`src/rtl/arb_mux_pkg.sv`:
```
`default_nettype none
// ============================================================================
//  Module      : arb_mux_pkg
//  Description : Shared definitions for the arb_mux arbitrating multiplexer:
//                arbitration mode encodings, output-slot state encoding and
//                the select-width helper.
//  Revision    : 1.0 - initial release
// ============================================================================
package arb_mux_pkg;

    // Arbitration mode encodings (value of the MODE parameter)
    localparam int MODE_RR    = 0;  // round-robin, rotating pointer
    localparam int MODE_FIXED = 1;  // fixed priority, lowest index wins

    // Output slot occupancy
    typedef enum logic [0:0] {
        ST_EMPTY = 1'b0,
        ST_FULL  = 1'b1
    } slot_state_e;

    // Width of a channel index; never narrower than one bit so that a
    // single-channel instance still has a real select port.
    function automatic int calc_sel_w(input int channels);
        return (channels > 1) ? $clog2(channels) : 1;
    endfunction

endpackage : arb_mux_pkg
`default_nettype wire

```
`src/rtl/arb_mux_rr_arbiter.sv`:
```
`default_nettype none
// ============================================================================
//  Module      : rr_arbiter
//  Description : Combinational arbiter. In round-robin mode the search starts
//                at the supplied pointer and wraps modulo CHANNELS; in fixed
//                mode the lowest requesting index wins. Produces a one-hot
//                grant plus the binary index of the winner.
//  Revision    : 1.0 - initial release
// ============================================================================
module rr_arbiter #(
    parameter int CHANNELS = 4,
    parameter int SEL_W    = 2
) (
    input  logic [CHANNELS-1:0] i_req,
    input  logic [SEL_W-1:0]    i_ptr,
    input  logic                i_en,
    input  logic                i_mode,   // 1 = fixed priority
    output logic [CHANNELS-1:0] o_grant,
    output logic [SEL_W-1:0]    o_idx
);

    // Walk the channels in search order and grant the first requester found.
    // The inner loop compares against constant indices so the request vector
    // is never indexed by a variable wider or narrower than it needs.
    always_comb begin
        logic found;
        found   = 1'b0;
        o_grant = '0;
        o_idx   = '0;
        for (int i = 0; i < CHANNELS; i++) begin
            int cand;
            if (i_mode) begin
                cand = i;
            end else begin
                cand = int'(i_ptr) + i;
                if (cand >= CHANNELS) begin
                    cand = cand - CHANNELS;
                end
            end
            for (int j = 0; j < CHANNELS; j++) begin
                if (i_en && !found && (j == cand) && i_req[j]) begin
                    found      = 1'b1;
                    o_grant[j] = 1'b1;
                    o_idx      = SEL_W'(j);
                end
            end
        end
    end

endmodule : rr_arbiter
`default_nettype wire

```
`src/rtl/arb_mux.sv`:
```
`default_nettype none
// ============================================================================
//  Module      : arb_mux
//  Description : N-channel valid/ready arbitrating multiplexer with a single
//                registered output slot. Sustains one word per cycle when the
//                consumer is ready; winner chosen by round-robin or fixed
//                priority as selected by MODE.
//  Revision    : 1.0 - initial release
// ============================================================================
module arb_mux
    import arb_mux_pkg::*;
#(
    parameter int WIDTH    = 32,
    parameter int CHANNELS = 4,
    parameter int MODE     = MODE_RR
) (
    input  logic                         CLK,
    input  logic                         RST,
    input  logic [CHANNELS*WIDTH-1:0]    I_DATA,
    input  logic [CHANNELS-1:0]          I_VALID,
    output logic [CHANNELS-1:0]          I_READY,
    output logic [WIDTH-1:0]             Y,
    output logic                         Y_VALID,
    input  logic                         Y_READY,
    output logic [calc_sel_w(CHANNELS)-1:0] Y_SEL
);

    localparam int SEL_W = calc_sel_w(CHANNELS);

    // Registered state
    slot_state_e        state_q, state_d;
    logic [WIDTH-1:0]   data_q,  data_d;
    logic [SEL_W-1:0]   sel_q,   sel_d;
    logic [SEL_W-1:0]   ptr_q,   ptr_d;

    // Combinational handshake signals
    logic                w_slot_free;
    logic                w_arb_en;
    logic                w_take;
    logic [CHANNELS-1:0] w_grant;
    logic [SEL_W-1:0]    w_idx;
    logic [WIDTH-1:0]    w_win_data;

    // The slot can take a word when empty, or when full and draining this
    // cycle. Reset blocks every grant so nothing is accepted and then lost.
    always_comb begin
        w_slot_free = (state_q == ST_EMPTY) || Y_READY;
        w_arb_en    = w_slot_free && !RST;
    end

    rr_arbiter #(
        .CHANNELS (CHANNELS),
        .SEL_W    (SEL_W)
    ) u_arbiter (
        .i_req   (I_VALID),
        .i_ptr   (ptr_q),
        .i_en    (w_arb_en),
        .i_mode  (MODE == MODE_FIXED),
        .o_grant (w_grant),
        .o_idx   (w_idx)
    );

    // Grant is also the per-channel ready; a transfer happens on any grant
    // because the arbiter only grants requesting channels.
    always_comb begin
        I_READY    = w_grant;
        w_take     = |w_grant;
        w_win_data = I_DATA[int'(w_idx)*WIDTH +: WIDTH];
    end

    // Next-state for slot occupancy, captured word, source index and pointer.
    always_comb begin
        state_d = state_q;
        data_d  = data_q;
        sel_d   = sel_q;
        ptr_d   = ptr_q;
        if (w_take) begin
            state_d = ST_FULL;
            data_d  = w_win_data;
            sel_d   = w_idx;
            if (MODE == MODE_RR) begin
                if (int'(w_idx) == CHANNELS - 1) begin
                    ptr_d = '0;
                end else begin
                    ptr_d = w_idx + 1'b1;
                end
            end
        end else if ((state_q == ST_FULL) && Y_READY) begin
            state_d = ST_EMPTY;
        end
    end

    // State registers with synchronous reset.
    always_ff @(posedge CLK) begin
        if (RST) begin
            state_q <= ST_EMPTY;
            data_q  <= '0;
            sel_q   <= '0;
            ptr_q   <= '0;
        end else begin
            state_q <= state_d;
            data_q  <= data_d;
            sel_q   <= sel_d;
            ptr_q   <= ptr_d;
        end
    end

    // Output drive straight from the slot registers.
    always_comb begin
        Y       = data_q;
        Y_VALID = (state_q == ST_FULL);
        Y_SEL   = sel_q;
    end

endmodule : arb_mux
`default_nettype wire
```
`config.mk`:
```
export PLATFORM = ihp-sg13g2
export DESIGN_NAME = arb_mux
export DESIGN_NICKNAME = d
export VERILOG_FILES = /design/src/rtl/arb_mux_pkg.sv /design/src/rtl/arb_mux_rr_arbiter.sv /design/src/rtl/arb_mux.sv
export SDC_FILE = /design/constraint.sdc
export NUM_CORES = 1
export LEC_CHECK = 0
export BUFFER_PORTS_ARGS = -buffer_cell sg13g2_buf_2
export CAP_MARGIN = 0
export CORE_ASPECT_RATIO = 0.7
export CORE_MARGIN = 20
export CORE_UTILIZATION = 47
export DETAILED_ROUTE_END_ITERATION = 16
export GPL_TIMING_DRIVEN = 0
export PLACE_DENSITY = 0.86
export SYNTH_ARGS = -nofsm -noshare
export SYNTH_HDL_FRONTEND = slang
export SYNTH_SLANG_ARGS = --single-unit
```
`constraint.sdc`:
```
create_clock -name CLK -period 1.4 [get_ports CLK]
set_input_delay 0.14 -clock CLK [delete_from_list [all_inputs] [get_ports CLK]]
set_output_delay 0.14 -clock CLK [all_outputs]
set_load 0.03 [all_outputs]
```
==> results of run 1 <==
## worst min-delay path by stage
stage / startpoint / end / slack (ns)
6_report: I_DATA[90] / Y[26] / 0.14
5_1_grt: I_DATA[90] / Y[26] / 0.12
4_1_cts: I_DATA[90] / Y[26] / 0.13
3_5_place_dp: Y_SEL[0] / Y_SEL[0] / 0.30
3_3_place_gp: Y_SEL[0] / Y_SEL[0] / 0.30
2_1_floorplan: Y_READY / Y_VALID / 0.30
## layer usage
layer	wire (microns)	track usage (%)	vias to the layer above	part of all wire [%]
Metal1	-	-	1837	-
Metal3	8280	18.6	214	46
Metal5	9	0	-	0.050
Metal4	1010	0.135	4	5.6
Metal2	8840	26.1	1673	49
## power by group
part           switching (mW)  total, mW  internal (mW)
Combinational           0.785       1.54          0.753
Clock                   0.267      0.510          0.242
Sequential             0.0799       1.78           1.70
## cells in the final DEF, fill, tap and decap left out, drive strengths merged
cell type and instances:
dfrbpq 37, and2 2, o21ai 72, nor3 4, inv 75, a22oi 1, a221oi 33, or2 4
mux2 2, tiehi 37, nor2b 4, nand2b 2, nand2 8, a21o 35, and3 3, buf 279
nand3 3, nand4 4, a21oi 40, nor2 6
## cells by family after synthesis
group | Yosys count | synth area share, %
AO/OA/AOI/OAI | 181 | 39.6
buffers and inverters | 104 | 15.3
AND/OR/NAND/NOR | 40 | 7.44
flip-flops | 37 | 36.8
multiplexers | 2 | 0.737
other | 1 | 0.147
## what timing repair did
item / in CTS / in global routing
setup buffers: 14 / 26
pin swaps: 6 / 19
endpoints found under the setup margin: 37 / 40
gates resized for setup: 58 / 38
## worst max-delay path, stage by stage (launching register included)
cell and delay (ns):
sg13g2_dfrbpq_2 0.23, sg13g2_buf_8 0.09, sg13g2_nor2b_2 0.07, sg13g2_buf_2 0.11, sg13g2_nor3_2 0.04, sg13g2_o21ai_1 0.13, sg13g2_buf_4 0.16, sg13g2_nand4_1 0.11
sg13g2_buf_4 0.13, sg13g2_buf_8 0.09, sg13g2_buf_16 0.07, sg13g2_o21ai_1 0.15, sg13g2_a21oi_1 0.07
## stage by stage
stage	total power, mW	utilization, %
after floorplan	2.46	-
after global placement	2.87	69.7
after detailed placement	2.94	71.8
after CTS	3.56	76.8
after global routing	3.97	82.3
final	3.82	82.3
## area by class of cell
cell class                 instances  area share (%)
sequential                        37            22.8
clock inverter                     3           0.205
buffer                            30            5.24
tie                               37            3.37
inverter                          72            5.05
timing repair buffer             240            31.5
clock buffer                       9            1.64
multi-input combinational        223            30.2
## sequential cells by signal, indices dropped and copies added, names as in the netlist
register / count
ptr_q: 2
Y: 32
Y_VALID: 1
Y_SEL: 2
==> results, run 1 <==
- After global routing the overflow that remains totals 0.
- Counting cells, the worst reg-to-reg path comes to 12.
- The aggregate routed wire length is 18.1 mm.
- The initial antenna violation count is 0.
- The number of distinct library cells after synthesis is 26.
- CTS built an H-tree with a depth of 3.
- The capture point of the critical path is Y[27].
- The relative max-transition margin is 90.6%.
- The origin of the worst setup path is ptr_q[0].
- The count of final hold-check violations is 0.
- Excluding fillers, the count of instances in the completed layout stands at 651.
- Final hold analysis gives a worst-case slack of 0.137 ns.
- Buffers inserted during clock tree synthesis total 9.
- The total count of max-transition violations in the final report came to 0.
- Registers take 1820 sq um.
- The number of placed cells counting well taps is 601.
- For flop-to-flop paths, the worst setup slack is -0.16 ns.
- After detailed placement, the total cell area comes to 6950 sq um.
- The worst setup path is launched from a flip-flop.
- After synthesis, the largest area contributor takes up 36.8% of total cell area.
- The first routing iteration left 221 violations.
- The first global-routing pass estimated 24.9 mm of wire.
- Counting instances, the worst hold path has a depth of 3.
- The insertion delay of the later-clocked pin in the worst-skew pair is 0.23 ns.
- The via count of the first global-routing pass came to 3577.
- The finished cells cover 7970 sq um.
- For this design the static power due to leakage is 181 nW.
- From synthesis to final layout, the design area changed by 61.8%.
- Clock-pin slew was measured on the worst setup and hold paths at 0.05 ns.
- The width of the chip is 162 microns.
- CTS placed an instance of sg13g2_buf_4 at the clock tree root.
- A synthesized cell averages 13.5 sq um.
- The register bit total from synthesis is 37.
- The final count of negative-setup-slack endpoints is 37.
- The floorplan step defined a die boundary enclosing 20400 sq um.
- The required time of the critical path is 1.51 ns.
- The tool flagged a number of max-cap violations equal to 0.
- In this run the cell area of the synthesized design comes to 4930 sq um.
- The largest driver fanout on the critical path is 8.
- IR analysis of the VDD net gives a maximum drop of 8.91 mV.
- The largest buffer count on any clock path is 2.
- In this run the power density over the cells is 480 nW/um^2.
- The number of max-fanout violations in the final report is 0.
- For this floorplan the total number of well-tap instances is 0.
- For this design, the CTS-stage hold fixing added 0 buffers.
- The share of the Yosys chip area taken by registers is 36.8%.
- Once detailed placement completed, the half-perimeter wirelength came to 13.8 mm.
- The area of the multi-input gates is 2410 sq um.
- The final setup slack of the worst path is -0.164 ns.
- The final reports fail on setup timing.
- Global routing used 11.0% of the available tracks.
- Between clock sinks in the finished design, the worst skew comes to 0.00547 ns.
- Summing over every cut layer, the via total after detailed routing is 3728.
- In this run the remaining antenna-violating nets after routing total 0.
- The summed negative setup slack over all endpoints is -2.88 ns.
- By startpoint and endpoint, the worst setup path is classified as flip-flop to flip-flop.
- TritonCTS built the clock tree.
- The floorplan step set the die height to 126 microns.
- The first-pass iteration count of the detailed router is 5.
- The flow ran to the end, but the final reports show violations.
- The wire length per cell is 27.9 microns.
- The fraction of layout cells with a size suffix above 1 is 39.3%.
- During I/O placement, the number of pins put on the boundary was 174.
- The launch instance of the worst register-to-register path is ptr_q[0].
- The arrival time of the worst setup path is 1.67 ns.
- Sorting the synthesized cells by area gives the leading types as sg13g2_dfrbpq_1 37%, sg13g2_o21ai_1 13%, sg13g2_a221oi_1 9.7%.
- In this run the worst hold path is classified as input pin to flip-flop.
- Routability-driven placement finished with a final weighted congestion of 0.622.
- Dividing the detail-routed via count by the number of cells gives 5.73.
- The worst register-to-register path ends at Y[27].
- STA classifies the critical path endpoint as a flip-flop.
- The final critical path time including I/O delays and setup is 1.56 ns.
- The biggest area contributor in the post-synthesis netlist is sg13g2_dfrbpq_1.
- In the finished design, the share of the clock period the worst path needs comes to 112%.
- The diode insertion count for antenna repair is 0.
- Among all flip-flop cells after synthesis, the most frequent one is sg13g2_dfrbpq_1.
- OpenSTA, run right after detailed placement, puts the worst setup slack at -0.325 ns.
- After technology mapping, the gate count stands at 365.
- Derived from the worst setup path, the maximum achievable clock frequency is 639 MHz.
- By count the netlist is led by 72 x sg13g2_o21ai_1, 70 x sg13g2_inv_1, 40 x sg13g2_a21oi_1.
- Once the floorplan was initialized, standard cells occupied 50.9% of the core.
- Counting every sink on the clock net gives 37.
- The slew of the pin with the lowest slew margin is 0.236 ns.
- At the end of the flow, the number of nets in the layout was 785.
- The cell with the most instances after synthesis is sg13g2_o21ai_1.
- After detailed routing, the number of remaining DRC violations is 0.
- Counting the fill cells in the layout gives 395.
- The area of the core region is 9680 sq um.
- After floorplanning, the core was divided into 21 placement rows.
- The number of buffers added on ports is 172.
- Setup repair after global routing could not meet its margin everywhere.
- For this run, the number of Yosys warnings is 1.
- Entering global routing, the biggest net connects 9 pins.
(Power assumes the default switching activity.)
==> inputs of run 2 (changes only) <==
--- a/config.mk
+++ b/config.mk
@@ -13,6 +13,7 @@
 export DETAILED_ROUTE_END_ITERATION = 16
 export GPL_TIMING_DRIVEN = 0
 export PLACE_DENSITY = 0.86
+export RECOVER_POWER = 100
 export SYNTH_ARGS = -nofsm -noshare
 export SYNTH_HDL_FRONTEND = slang
 export SYNTH_SLANG_ARGS = --single-unit
==> run 2 against run 1 <==
  * The flow still finishes with violations (setup timing)
  * Flip-flop and latch count is the same
  * Setup slack improved by 0.011 ns
  * Die area did not move
  * Sequential share of layout area is 0.18 points higher
  * Register-to-register slack about the same
  * Hold slack worse by 0.0019 ns
  * Global-route usage unchanged
  * Power is 1.1% lower
  * Fmax rose by 0.70%
  * Utilization down 0.66 points
  * Critical path type unchanged
==> results, run 2 (synthesized netlist as in run 1, its figures left out) <==
- The path category of the worst min-delay check is input pin to flip-flop (unchanged).
- The fill cell instance count of the final layout is 414 (was 395).
- The remaining design rule violation count is 0 (unchanged).
- The number of CTS-inserted buffers is 9 (unchanged).
- The initial antenna violation count is 0 (unchanged).
- The number of buffers added on ports was 172 (unchanged).
- The slew of the pin with the lowest slew margin is 0.236 ns (about the same).
- The final setup slack of the worst path was -0.153 ns (was -0.164 ns).
- The routed via count divided by cell count is 5.75 (was 5.73).
- The total via count after detailed routing is 3742 (was 3728).
- Top library cells by usage in the layout, fill and taps aside: 152 x sg13g2_buf_2, 77 x sg13g2_buf_1, 73 x sg13g2_inv_1 (was 187 x sg13g2_buf_2, 73 x sg13g2_inv_1, 72 x sg13g2_o21ai_1).
- The largest buffer count on any clock path was 2 (unchanged).
- The internal reg-to-reg setup slack is -0.15 ns (was -0.16 ns).
- The aggregate routed wire length is 18.1 mm (about the same).
- The first-pass iteration count of the detailed router is 5 (unchanged).
- The terminus of the critical flop-to-flop path is Y[27] (unchanged).
- The period utilization is 111% (was 112%).
- The number of standard cells in the final layout excluding fillers is 651 (unchanged).
- The required time of the critical path was 1.51 ns (about the same).
- The clock tree from TritonCTS is built (unchanged).
- The final-layout worst hold slack is 0.135 ns (was 0.137 ns).
- The cell area after placement is 6950 sq um (unchanged).
- The final critical path time including I/O delays and setup is 1.55 ns (was 1.56 ns).
- The initial core utilization is 50.9% (unchanged).
- The count of standard-cell rows was 21 (unchanged).
- The diode insertion count for antenna repair came to 0 (unchanged).
- The area of all placed cells without fillers is 7910 sq um (was 7970 sq um).
- The most common cell after layout, fill and taps aside is sg13g2_buf_2 (unchanged).
- Result of the run: complete, but fails checks (unchanged).
- The largest driver fanout on the critical path is 8 (unchanged).
- The type of element launching the critical path is a flip-flop (unchanged).
- The count of nets left with antenna violations after detail routing came to 0 (unchanged).
- The all-layer global routing usage is 11.0% (unchanged).
- The hold path startpoint is I_DATA[90] (unchanged).
- The count of final hold-check violations is 0 (unchanged).
- The total power per unit cell area is 478 nW/um^2 (was 480 nW/um^2).
- The I/O pin count is 174 (unchanged).
- The cell at the root of the clock tree is sg13g2_buf_4 (unchanged).
- The number of nets at the end of the flow is 785 (unchanged).
- The area of the die is 20400 sq um (unchanged).
- The width of the chip is 162 microns (unchanged).
- The wire length on Metal2 was 8.75 mm (was 8.84 mm).
- The via count of the first global-routing pass is 3577 (unchanged).
- The number of max-fanout violations in the final report is 0 (unchanged).
- The cell depth of the worst min-delay path is 3 (unchanged).
- The total count of max-transition violations in the final report is 0 (unchanged).
- The weighted congestion reported at the end of routability-driven placement came to 0.622 (unchanged).
- Cell chain of the critical path: buf_8 -> nor2b_2 -> buf_2 -> nor3_2 -> o21ai_1 -> buf_4 -> nand4_1 -> buf_4 -> buf_8 -> buf_16 -> o21ai_1 -> a21oi_1 (unchanged).
- The area of the core region came to 9680 sq um (unchanged).
- The maximum number of pins on one net before global-route repair is 9 (unchanged).
- The largest clock skew in the final design was 0.00659 ns (was 0.00547 ns).
- The arrival time of the worst setup path is 1.67 ns (about the same).
- The cell at the slowest stage of the critical path is sg13g2_dfrbpq_2 (unchanged).
- The count of hold buffers inserted by post-cts repair was 0 (unchanged).
- The maximum VDD drop was 7.50 mV (was 8.91 mV).
- The maximum achievable frequency is 644 MHz (was 639 MHz).
- The wire length per cell came to 27.8 microns (was 27.9 microns).
- The category of the most critical setup path is flip-flop to flip-flop (unchanged).
- The relative max-transition margin is 90.6% (about the same).
- The final count of negative-setup-slack endpoints is 37 (unchanged).
- The number of placed cells counting well taps is 601 (unchanged).
- The number of DRC violations after detailed-routing iteration 0 is 212 (was 221).
- The clock input transition at the sequential cells of the worst setup and hold paths came to 0.05 ns (about the same).
- Violations in the final reports: setup timing (unchanged).
- The number of cells traversed by the worst register-to-register path is 12 (unchanged).
- The endpoint with the worst hold slack is Y[26] (unchanged).
- The max-cap check violation count is 0 (unchanged).
- The wire length on Metal4 is 1.03 mm (was 1.01 mm).
- The insertion delay of the later-clocked pin in the worst-skew pair came to 0.23 ns (about the same).
- The height of the die is 126 microns (unchanged).
- The critical path's largest stage delay came to 0.23 ns (about the same).
- The launch instance of the worst register-to-register path is ptr_q[0] (unchanged).
- The overflow left after global routing is 0 (unchanged).
- The summed negative setup slack over all endpoints is -3.00 ns (was -2.88 ns).
- The sum of net half-perimeters after detailed placement was 13.8 mm (unchanged).
- The layout overhead on the synthesized area came to 60.5% (was 61.8%).
- The critical path endpoint category is a flip-flop (unchanged).
- The number of well taps was 0 (unchanged).
- The TritonCTS sink count is 37 (unchanged).
- The total leakage power is 180 nW (was 181 nW).
- RSZ-0062 raised after global routing: true (unchanged).
- The flip-flop count of the largest register, all copies and words added is 32 (unchanged).
- The first-pass GRT wire length was 24.9 mm (unchanged).
- The total power came to 3.78 mW (was 3.82 mW).
- The routed wire length on Metal3 is 8.28 mm (about the same).
- The H-tree depth is 3 (unchanged).
- The fraction of layout cells with a size suffix above 1 was 33.9% (was 39.3%).
run 2: metrics by stage:
step / util, % / worst slack (ns)
floorplan: - / 0.144
global placement: 69.7 / -0.0810
detailed placement: 71.8 / -0.325
CTS: 76.8 / 0.0108
global route: 81.7 / -0.208
finish: 81.7 / -0.153
run 2: area by class of cell:
cell class	count	area (sq um)	area share, %
repair buffers	240	2450	30.9
multi-input cells	223	2410	30.5
flip-flops and latches	37	1820	23.0
plain buffers	30	417	5.28
inverters	72	403	5.10
tie cells	37	269	3.40
clock buffers	9	131	1.65
clock inverters	3	16.3	0.207
run 2: how the worst max path moves through the flow:
stage / startpoint / to / slack [ns] / depth (start not counted)
after floorplan: ptr_q[0] / Y[11] / 0.14 / 8
after global placement: ptr_q[0] / Y[24] / -0.08 / 8
after detailed placement: ptr_q[1] / Y[25] / -0.32 / 12
after CTS: ptr_q[1] / Y[24] / 0.01 / 11
after global routing: ptr_q[0] / Y[27] / -0.21 / 12
final: ptr_q[0] / Y[27] / -0.15 / 12
run 2: per-layer routing:
metal	up-vias	global-route usage [%]	share of wire [%]
Metal5	-	0	0.17
Metal4	5	0.135	5.7
Metal2	1680	26.1	48
Metal1	1836	-	-
Metal3	221	18.6	46
run 2: timing repair:
item / CTS / global route
setup endpoints to repair: 37 / 40
pin swaps: 6 / 19
endpoints found under the hold margin: 0 / 0
resized for setup: 58 / 38
setup buffers: 14 / 26
run 2: critical path, delay by kind of cell, from the launching register on:
| kind | cells | cell delay (ns) |
|---|---|---|
| buffers and inverters | 6 | 0.65 |
| AO/OA/AOI/OAI | 3 | 0.33 |
| flip-flops | 1 | 0.23 |
| AND/OR/NAND/NOR | 3 | 0.22 |
run 2: report_power, final:
part | switching, mW | internal [mW]
combinational | 0.785 | 0.713
sequential | 0.0777 | 1.70
clock | 0.267 | 0.242
total | 1.13 | 2.65
